==> src/rtl/coef_loader.sv <==
// Streams packed signed coefficient pairs into the NTT core's dual-port load interface.
// Each coefficient is reduced into [0, Q). The last write is held until the core reports init_done.
module coef_loader #(
  parameter int N      = 256,
  parameter int AW     = 8,
  parameter int DW     = 16,
  parameter int Q      = 3329,
  parameter int REDUCE = 1
) (
  input  logic          clk,
  input  logic          rst,
  input  logic          load_start,
  input  logic [31:0]   s_data,
  input  logic          s_valid,
  output logic          s_ready,
  output logic          we,
  output logic [AW-1:0] address_ina,
  output logic [AW-1:0] address_inb,
  output logic [DW-1:0] data_ina,
  output logic [DW-1:0] data_inb,
  input  logic          init_done,
  output logic          busy,
  output logic          load_done,
  output logic          range_err
);

  typedef enum logic [1:0] {
    IDLE = 2'd0,
    LOAD = 2'd1,
    HOLD = 2'd2,
    DONE = 2'd3
  } state_t;

  localparam logic [AW-1:0] LAST_PAIR = AW'(N / 2 - 1);

  // The top bit is the range flag; the low DW bits are the reduced (or raw) value.
  function automatic logic [DW:0] reduce_coef(input logic [15:0] raw);
    logic signed [31:0] x;
    logic [DW-1:0]      r;
    logic               err;
    x = {{16{raw[15]}}, raw};
    if (REDUCE != 0) begin
      if (x < 32'sd0) begin
        r = DW'(x + Q);
      end else if (x >= Q) begin
        r = DW'(x - Q);
      end else begin
        r = DW'(x);
      end
      err = (x < -Q) || (x >= Q + Q);
    end else begin
      r   = DW'(raw);
      err = 1'b0;
    end
    return {err, r};
  endfunction

  state_t        state_q, state_d;
  logic [AW-1:0] cnt_q, cnt_d;
  logic          s_ready_q, s_ready_d;
  logic          we_q, we_d;
  logic [AW-1:0] addr_a_q, addr_a_d;
  logic [AW-1:0] addr_b_q, addr_b_d;
  logic [DW-1:0] data_a_q, data_a_d;
  logic [DW-1:0] data_b_q, data_b_d;
  logic          busy_q, busy_d;
  logic          load_done_q, load_done_d;
  logic          range_err_q, range_err_d;
  logic          xfer_s;
  logic [DW:0]   red_a_s, red_b_s;

  // Next-state and next-output computation for the load sequencer.
  always_comb begin
    state_d     = state_q;
    cnt_d       = cnt_q;
    s_ready_d   = s_ready_q;
    we_d        = 1'b0;
    addr_a_d    = addr_a_q;
    addr_b_d    = addr_b_q;
    data_a_d    = data_a_q;
    data_b_d    = data_b_q;
    busy_d      = busy_q;
    load_done_d = load_done_q;
    range_err_d = range_err_q;
    xfer_s      = s_valid && s_ready_q;
    red_a_s     = reduce_coef(s_data[15:0]);
    red_b_s     = reduce_coef(s_data[31:16]);

    case (state_q)
      IDLE, DONE: begin
        if (load_start) begin
          state_d     = LOAD;
          cnt_d       = {AW{1'b0}};
          s_ready_d   = 1'b1;
          busy_d      = 1'b1;
          load_done_d = 1'b0;
          range_err_d = 1'b0;
        end else begin
          state_d   = state_q;
          s_ready_d = 1'b0;
        end
      end
      LOAD: begin
        we_d = xfer_s;
        if (xfer_s) begin
          addr_a_d    = {cnt_q[AW-2:0], 1'b0};
          addr_b_d    = {cnt_q[AW-2:0], 1'b1};
          data_a_d    = red_a_s[DW-1:0];
          data_b_d    = red_b_s[DW-1:0];
          range_err_d = range_err_q | red_a_s[DW] | red_b_s[DW];
          cnt_d       = cnt_q + {{(AW-1){1'b0}}, 1'b1};
          // Stop accepting on the same edge as the final pair so the counter never wraps.
          if (cnt_q == LAST_PAIR) begin
            state_d   = HOLD;
            s_ready_d = 1'b0;
          end else begin
            state_d   = LOAD;
            s_ready_d = 1'b1;
          end
        end else begin
          state_d   = LOAD;
          s_ready_d = 1'b1;
        end
      end
      HOLD: begin
        s_ready_d = 1'b0;
        if (init_done) begin
          state_d     = DONE;
          we_d        = 1'b0;
          busy_d      = 1'b0;
          load_done_d = 1'b1;
        end else begin
          state_d = HOLD;
          we_d    = 1'b1;
        end
      end
      default: begin
        state_d     = IDLE;
        cnt_d       = {AW{1'b0}};
        s_ready_d   = 1'b0;
        we_d        = 1'b0;
        busy_d      = 1'b0;
        load_done_d = 1'b0;
        range_err_d = 1'b0;
      end
    endcase
  end

  // State and registered outputs; reset clears everything, dropping we at once.
  always_ff @(posedge clk or negedge rst) begin
    if (!rst) begin
      state_q     <= IDLE;
      cnt_q       <= {AW{1'b0}};
      s_ready_q   <= 1'b0;
      we_q        <= 1'b0;
      addr_a_q    <= {AW{1'b0}};
      addr_b_q    <= {AW{1'b0}};
      data_a_q    <= {DW{1'b0}};
      data_b_q    <= {DW{1'b0}};
      busy_q      <= 1'b0;
      load_done_q <= 1'b0;
      range_err_q <= 1'b0;
    end else begin
      state_q     <= state_d;
      cnt_q       <= cnt_d;
      s_ready_q   <= s_ready_d;
      we_q        <= we_d;
      addr_a_q    <= addr_a_d;
      addr_b_q    <= addr_b_d;
      data_a_q    <= data_a_d;
      data_b_q    <= data_b_d;
      busy_q      <= busy_d;
      load_done_q <= load_done_d;
      range_err_q <= range_err_d;
    end
  end

  assign s_ready     = s_ready_q;
  assign we          = we_q;
  assign address_ina = addr_a_q;
  assign address_inb = addr_b_q;
  assign data_ina    = data_a_q;
  assign data_inb    = data_b_q;
  assign busy        = busy_q;
  assign load_done   = load_done_q;
  assign range_err   = range_err_q;

endmodule

==> config.mk <==
export PLATFORM = ihp-sg13g2
export DESIGN_NAME = coef_loader
export DESIGN_NICKNAME = d
export VERILOG_FILES = /design/src/rtl/coef_loader.sv
export SDC_FILE = /design/constraint.sdc
export NUM_CORES = 1
export LEC_CHECK = 0
export ABC_AREA = 1
export BUFFER_PORTS_ARGS = -buffer_cell sg13g2_buf_2
export CAP_MARGIN = 15
export CELL_PAD_IN_SITES_DETAIL_PLACEMENT = 1
export CELL_PAD_IN_SITES_GLOBAL_PLACEMENT = 2
export CORE_ASPECT_RATIO = 1.4
export CORE_MARGIN = 20
export CORE_UTILIZATION = 36
export DETAILED_ROUTE_END_ITERATION = 8
export PLACE_DENSITY_LB_ADDON = 0.1
export SLEW_MARGIN = 20
export SYNTH_ARGS = -nofsm -noshare
export SYNTH_HDL_FRONTEND = slang
export SYNTH_SLANG_ARGS = --single-unit
==> constraint.sdc <==
create_clock -name clk -period 2.78 [get_ports clk]
set_input_delay 0.278 -clock clk [delete_from_list [all_inputs] [get_ports clk]]
set_output_delay 0.278 -clock clk [all_outputs]
set_load 0.005 [all_outputs]
==> metrics.txt, run 1 <==
Switching Share 0.207; CP endpoint kind flop; placed cell area 7080 um^2; Buffers on Ports 88; mux share of post-synthesis cell area 0.00867; most common cell after layout, fill and taps aside buf_2; combinational power share 0.171; vias 3242; core area 16800 um^2; hpwl dp 12400 um; CP dominant cell by count nand2_2; pwr/cell area 281 nW/um^2; top cell type's share of synthesized area 0.429; Cell variety after synth 32; tap cells 0; starting density of the core 0.373; CP peak stage delay 0.20 ns; RSZ-0062 raised after global routing no; Simple-Gate Fraction of Synth Area 0.319; most frequent cells in the layout buf_2 (88), nand2_1 (83), inv_1 (58), dfrbpq_1 (55), a21oi_1 (51); row count 40; worst slew pin tran 0.317 ns; Finished Cell Area 7300 um^2; Max clock buf depth 2; Synth Instances 476; Avg Cell Area, Syn 13.2 um^2; All-Layer GR Usage 0.0678; Hold Violations, Final 0; VDD IR-drop max about 3700 uV; Routed Antenna Nets 0; Vias per Instance 5.61; global route total overflow 0; NetSw 0.425 mW; Sink Count 55; remaining routing DRC violations 0; Worst path slowest cell nand3_1; Max Fanout on Critical Path 7; chip width 152 um; Post-Syn Area 6280 um^2; Reg power frac 0.621; worst-path cell chain buf_2 > nor2_2 > nand3_1 > nor2_2 > nand2_2 > nand2_2 > nand2_2 > nand2b_2 > nand3_1 > nand2_2 > o21ai_1 > nand2b_2 > nand2_2 > o21ai_1; post-CTS setup buffers 0; P&R area growth vs syn 16.2%; antenna diode count 0; fmax 642 MHz; Pint 1.62 mW; DP Worst Slack 1.05 ns; Layout fillers 1259; max-cap violations 0; CTS H-Tree Depth 3; Hold WC Path Type reg2reg; number of top-level pins 90; Setup Total Neg Slack 0 ns; CTS tree built; Seq cells post-synth between 50 and 60; Critical Path AT approximately 1.6 ns; drt first pass iters 4; CP Launch Type primary input; Die Ht 196 um; layout cell share with drive strength beyond 1 0.256; worst skew pair latency ~0.18 ns; P_leak 576 nW; syn_nets 513; largest net degree at the start of global routing 9; drt wl/cell ~26 um; sequential element share of the synthesized area 0.429; setup slack after layout 1.22 ns; Metal4 Wirelength roughly 220 um; Compound-Gate Fraction of Synth Area 0.134; Worst Path Buf+Inv 1; first-pass GRT wire length 22800 um; CP delay by family, top simple AND/OR/NAND/NOR gates; DRT Metal2 WL 8540 um; root buffer cell buf_8; clk slew on worst S/H paths 0.03 ns; Synth warnings 1; die area 29800 um^2; final wirelength 14800 um; status finished, final reports clean; initial antenna violation count 0; CTS resizes 0; Register Area 2690 um^2; Tmin final roughly 1.6 ns; Rel. slew slack 0.873; Multi-input gate area roughly 3000 um^2; vias in the first global route 3439; number of max-fanout violations in the final report 0; 1st-iter DRT viols between 100 and 150; RD Place Congestion 0.547; Req. time, crit path 2.83 ns; fin crit share 0.560; cts hold-fix bufs 0; Metal3 wire length 5990 um; synth top area cells dfrbpq_1 (43%), nand2_1 (9.6%), a21oi_1 (7.4%), nor2_1 (5.8%), inv_1 (4.9%); crit path kind in2reg; Slew Viols, Final 0; Final Skew 0.00344 ns; power share of the clock group 0.208; area leader, netlist dfrbpq_1; Layout Nets 616; XOR/XNOR Fraction of Synth Area 0.0208; setup violators final 0; largest family of logic cells by synthesized area simple AND/OR/NAND/NOR gates; Num CTS Buffers 9
## stage by stage
stage	hold slack [ns]	utilization	power [mW]	instances
after detailed placement	0.277	0.421	1.65	568
final	0.283	0.434	2.05	578
after global placement	0.272	0.421	1.64	568
after CTS	0.276	0.434	2.08	578
after floorplan	0.271	-	1.46	476
after global routing	0.287	0.434	2.16	578
## power groups by stage
stage | Sequential [mW] | Clock, mW | Combinational, mW
after detailed placement | 1.28 | 0 | 0.362
after global routing | 1.29 | 0.468 | 0.399
after floorplan | 1.27 | 0 | 0.185
after global placement | 1.28 | 0 | 0.357
final | 1.27 | 0.426 | 0.351
after CTS | 1.28 | 0.445 | 0.362
## worst paths after layout
check,slack [ns],start,cells after the start,end
setup / recovery,1.22,s_data[3],14,data_ina[5]
hold / removal,0.28,address_inb[0],1,address_inb[0]
setup reg to reg,1.25,state_q[0],9,data_ina[4]
hold reg to reg,0.28,address_inb[0],1,address_inb[0]
max in group asynchronous,1.71,rst,4,address_inb[5]
min in group asynchronous,0.32,rst,1,data_inb[14]
## state kept, by name, summed over array words and instances (netlist names), 2 cells and up
name and cells:
data_ina 16, address_inb 8, data_inb 16, state_q 2
cnt_q 8
## kinds of logic (layout without fill, tap and decap cells)
| family | after synthesis | in the layout |
|---|---|---|
| other | 1 | 1 |
| AND/OR/NAND/NOR | 234 | 234 |
| AO/OA/AOI/OAI | 89 | 89 |
| flip-flops | 55 | 55 |
| XOR/XNOR | 9 | 9 |
| multiplexers | 3 | 3 |
| buffers and inverters | 85 | 187 |
## layer usage
layer,GRT usage,share of wire,up-vias
Metal4,0,0.015,0
Metal2,0.185,0.58,1436
Metal5,0,0,-
Metal1,-,-,1770
Metal3,0.0973,0.41,36
## Yosys cell counts, drive strengths merged
library cell,count
a21o,2
a21oi,52
a221oi,1
a22oi,8
buf,22
dfrbpq,55
inv,63
mux2,3
nand2,109
nand2b,7
nand3,26
nand3b,5
nand4,2
nor2,62
nor2b,12
nor3,8
nor4,3
o21ai,26
tielo,1
xnor2,7
xor2,2
## worst reg2reg max path: stages (launching register included)
cell and delay (ns):
dfrbpq_1 0.19, inv_1 0.05, nor2_2 0.13, inv_1 0.09
nor3_1 0.27, inv_2 0.12, buf_1 0.16, buf_1 0.16
nor3_1 0.15, a22oi_1 0.08
## final cells by class
type,instances,area share
inverters,63,0.0495
clock buffers,9,0.0291
multi-input cells,335,0.415
flip-flops and latches,55,0.369
repair buffers,114,0.135
clock inverters,1,0.000746
tie cells,1,0.000994
(Power assumes the default switching activity.)
==> run 2, diff against run 1 <==
- CORE_UTILIZATION: 36 -> 33
- clock period: 2.78 -> 1.63 ns (I/O delays scaled with it)
==> run 2 against run 1 <==
- first-iteration DRC count down 22%
- global-route usage decreased by 0.23 points
- setup slack got worse by 1.0 ns
- register-to-register slack got worse by 1.0 ns
- final cell count is 1.4% higher
- worst hold slack worse by 0.098 ns
- die area up 6.9%
- clock power rose by 72%
- non-clock buffer count increased by 8
- routed wire length increased by 3.2%
- critical path depth unchanged
- largest cell class unchanged
==> metrics.txt, run 2 (synthesis results as in run 1) <==
number of top-level pins 90; Hold WC Path Type in2reg; Die Ht slightly above 200 um; placed cell area 7150 um^2; starting density of the core 0.341; Final Skew 0.00563 ns; Rel. slew slack 0.892; vias in the first global route 3586; Num CTS Buffers 9; Layout Nets 624; worst skew pair latency 0.18 ns; CTS H-Tree Depth 3; final wirelength 15200 um; largest net degree at the start of global routing 9; P_leak 666 nW; Setup Total Neg Slack 0 ns; Worst Path Buf+Inv 1; fin crit share 0.872; pwr/cell area around 480 nW/um^2; Worst path slowest cell nand3_1; core area 18400 um^2; Switching Share 0.209; Sink Count between 50 and 60; worst slew pin tran 0.271 ns; VDD IR-drop max 9000 uV; cts hold-fix bufs 0; Hold Violations, Final 0; chip width around 160 um; die area 31800 um^2; most frequent cells in the layout buf_2 (93), nand2_1 (83), inv_1 (58), dfrbpq_1 (55), a21oi_1 (51); Pint 2.77 mW; Layout fillers between 1000 and 1500; hpwl dp 12900 um; fmax 704 MHz; gr busiest metal Metal2; CP delay by family, top simple AND/OR/NAND/NOR gates; Tmin final 1.42 ns; Max Fanout on Critical Path 7; utilization after layout 0.399; All-Layer GR Usage 0.0655; CP dominant cell by count nand2_2; CP peak stage delay 0.18 ns; Routed Antenna Nets 0; antenna diode count 0; Finished Cell Area about 7400 um^2; first-pass GRT wire length 23500 um; Vias per Instance around 5.6; most common cell after layout, fill and taps aside buf_2; Metal3 Use GR 0.0981; max-cap violations 0; CP endpoint kind flop; root buffer cell buf_8; power share of the clock group 0.209; P&R area growth vs syn 17.3%; drt wl/cell 26.0 um; CTS resizes 0; number of max-fanout violations in the final report 0; tap cells 0; overall power 3.51 mW; NetSw 0.733 mW; GR Util Metal2 0.169; post-CTS setup buffers 0; initial antenna violation count 0; CTS tree built; RSZ-0062 raised after global routing no; vias 3276; layout cell share with drive strength beyond 1 0.261; RD Place Congestion 0.526; Req. time, crit path 1.69 ns; CP Launch Type primary input; Critical Path AT 1.48 ns; Buffers on Ports 88; crit path kind in2reg; worst-path cell chain buf_2 > nor2_2 > nand3_1 > nor2_2 > nand2_2 > nand2_2 > nand2_2 > nand2b_2 > nand3_1 > nand2_2 > nor2b_2 > nor2_2 > xnor2_1 > a21oi_1; Multi-input gate area 3030 um^2; combinational power share 0.172; drt first pass iters 4; remaining routing DRC violations 0; setup violators final 0; 1st-iter DRT viols between 100 and 150; Slew Viols, Final 0; Reg power frac 0.619; Register Area 2690 um^2; global route total overflow 0; row count 42; clk slew on worst S/H paths approximately 0.040 ns; status finished, final reports clean; GR Metal4 Demand/Resource 0.00267; Max clock buf depth 2
run 2: routing by layer:
layer   part of all wire  wire length [um]
Metal2              0.56              8590
Metal3              0.42              6390
Metal4             0.016               243
Metal5                 0                 0
run 2: worst register-to-register path: cells and delay by family (launching register included):
kind	cells	stage delay [ns]
AO/OA/AOI/OAI	1	0.05
buffers and inverters	1	0.05
AND/OR/NAND/NOR	9	0.98
flip-flops	1	0.20
run 2: through the flow:
stage                     hold slack [ns]  cells  setup WS [ns]
after floorplan                     0.260    476          0.394
after global placement              0.274    576         0.0694
after detailed placement            0.279    576         0.0222
after CTS                           0.177    586          0.208
after global routing                0.178    586         0.0115
final                               0.185    586          0.209
run 2: power groups by stage:
stage	combinational [mW]	sequential (mW)	clock, mW
finish	0.604	2.17	0.733
global route	0.685	2.20	0.809
CTS	0.625	2.18	0.760
detailed placement	0.624	2.19	0
global placement	0.614	2.19	0
floorplan	0.316	2.17	0
run 2: path summary, 6_finish.rpt:
check | from | end | slack [ns] | depth (start not counted)
min in group asynchronous | rst | address_inb[5] | 0.21 | 1
min reg2reg | address_inb[0] | address_inb[0] | 0.29 | 1
min | s_data[4] | data_ina[4] | 0.19 | 3
max | s_data[3] | data_ina[10] | 0.21 | 14
max in group asynchronous | rst | data_inb[13] | 0.94 | 3
max reg2reg | cnt_q[0] | state_q[0] | 0.22 | 11
run 2: cell type report:
| class | instances | share of cell area |
|---|---|---|
| Clock inverter | 1 | 0.000739 |
| Inverter | 63 | 0.0490 |
| Multi-Input combinational cell | 335 | 0.412 |
| Clock buffer | 9 | 0.0288 |
| Tie cell | 1 | 0.000985 |
| Timing Repair Buffer | 122 | 0.143 |
| Sequential cell | 55 | 0.366 |
==> run 3, diff against run 2 <==
- PLACE_DENSITY: unset -> 0.81
- PLACE_DENSITY_LB_ADDON: 0.1 -> unset
==> run 3 against run 2 <==
- largest power group unchanged
- largest cell class unchanged
- clock power fell by 1%
- final cell count increased by 0.17%
- maximum frequency increased by 2.2%
- worst hold slack got worse by 0.011 ns
- highest routed layer unchanged
- non-clock buffer count is 1 higher
- routed wire length fell by 2.6%
- flip-flop and latch count unchanged
- global-route usage is 0.11 points lower
- sequential share of layout area about the same
==> metrics.txt, run 3 (synthesis results as in run 1) <==
vias in the first global route 3632; Vias per Instance 5.65; Routed Antenna Nets 0; Hold Violations, Final 0; Layout fillers 1402; crit path from s_data[3]; Setup Total Neg Slack 0 ns; worst-path cell chain buf_2 > nor2_2 > nand3_1 > nor2_2 > nand2_2 > nand2_2 > nand2_2 > nand2b_2 > nand3_1 > buf_1 > nand2_1 > nand2_1 > nand2_1 > xor2_1 > a21oi_1; post-CTS setup buffers 0; Num CTS Buffers 9; Worst path slowest cell nand3_1; Req. time, crit path about 1.7 ns; remaining routing DRC violations 0; Tmin final 1.39 ns; final wirelength 14800 um; Die Ht 203 um; All-Layer GR Usage 0.0644; Hold WC Path Type in2reg; drt first pass iters 4; first-pass GRT wire length 23300 um; row count 42; die area 31800 um^2; RD Place Congestion 0.522; Max clock buf depth 2; pwr/cell area 476 nW/um^2; drt wl/cell 25.3 um; initial antenna violation count 0; VDD IR-drop max 5000 uV; CTS resizes 0; Layout Nets 625; chip width 157 um; 1st-iter DRT viols 140; clk slew on worst S/H paths 0.03 ns; status finished, final reports clean; crit path kind in2reg; Rel. slew slack 0.906; CP Launch Type primary input; worst slew pin tran roughly 0.24 ns; worst skew pair latency 0.18 ns; P&R area growth vs syn 17.4%; tap cells 0; Buffers on Ports 88; setup violators final 0; CP peak stage delay 0.15 ns; P_leak approximately 670 nW; Slew Viols, Final 0; root buffer cell buf_8; Critical Path AT about 1.4 ns; starting density of the core 0.341; global route total overflow 0; largest net degree at the start of global routing 9; Sink Count 55; RSZ-0062 raised after global routing no; CP endpoint kind flop; number of max-fanout violations in the final report 0; Finished Cell Area 7370 um^2; vias 3318; Min Hold Slack 0.174 ns; CTS H-Tree Depth 3; core area 18400 um^2; antenna diode count 0; fmax 719 MHz; CTS tree built; RR Endpoint data_ina[3]; placed cell area 7160 um^2; layout cell share with drive strength beyond 1 0.261; Final Skew approximately 0.0023 ns; max-cap violations 0; most frequent cells in the layout buf_2 (93), nand2_1 (83), inv_1 (58), dfrbpq_1 (55), a21oi_1 (51); R2R setup slack 0.25 ns; Reg2Reg Depth 10; hpwl dp 12500 um; most common cell after layout, fill and taps aside buf_2; worst setup path end data_ina[7]; fin crit share 0.853; Max Fanout on Critical Path 5; cts hold-fix bufs 0; number of top-level pins 90; worst reg2reg startpoint state_q[0]
==> run 3: cell count changes in the layout (fill, tap and decap cells not counted), sizes merged <==
| cell | previous run | this run |
|---|---|---|
| buf | 131 | 132 |
==> run 3: final cells by class <==
| class | count | area (um^2) | share of cell area |
|---|---|---|---|
| flip-flops and latches | 55 | 2690 | 0.365 |
| clock buffers | 9 | 212 | 0.0288 |
| tie cells | 1 | 7.26 | 0.000984 |
| multi-input cells | 335 | 3030 | 0.411 |
| inverters | 63 | 361 | 0.0490 |
| clock inverters | 1 | 5.44 | 0.000738 |
| repair buffers | 123 | 1060 | 0.144 |
==> run 3: critical path: cells and delay by family <==
kind | cells | cell delay, ns
simple gates | 11 | 0.89
buf+inv | 2 | 0.22
xor+xnor | 1 | 0.10
compound gates | 1 | 0.06
==> run 3: worst min-delay path by stage <==
stage	from	end	slack, ns	cells past startpoint
floorplan	rst	address_inb[0]	0.26	0
global placement	address_inb[0]	address_inb[0]	0.27	1
detailed placement	address_inb[0]	address_inb[0]	0.28	1
CTS	s_data[4]	data_ina[4]	0.16	3
global route	s_data[4]	data_ina[4]	0.16	3
finish	s_data[4]	data_ina[4]	0.17	3
==> run 3: layer usage <==
| metal | GRT usage | routed length (um) | vias to the layer above |
|---|---|---|---|
| Metal1 | - | - | 1787 |
| Metal2 | 0.166 | 8360 | 1510 |
| Metal3 | 0.0975 | 6260 | 21 |
| Metal4 | 0.00127 | 203 | 0 |
| Metal5 | 0 | 0 | - |
==> run 3: where the power goes <==
group          internal [mW]  switching, mW  total (mW)
combinational          0.285          0.326       0.610
sequential              2.08         0.0942        2.17
clock                  0.408          0.316       0.725
==> run 3: per-stage QoR <==
| stage | util | cells | total power [mW] | setup WS (ns) |
|---|---|---|---|---|
| final | 0.400 | 587 | 3.51 | 0.239 |
| after global routing | 0.400 | 587 | 3.70 | 0.0643 |
| after CTS | 0.400 | 587 | 3.57 | 0.221 |
| after detailed placement | 0.388 | 577 | 2.82 | 0.0660 |
| after global placement | 0.388 | 577 | 2.80 | 0.114 |
| after floorplan | - | 476 | 2.48 | 0.394 |
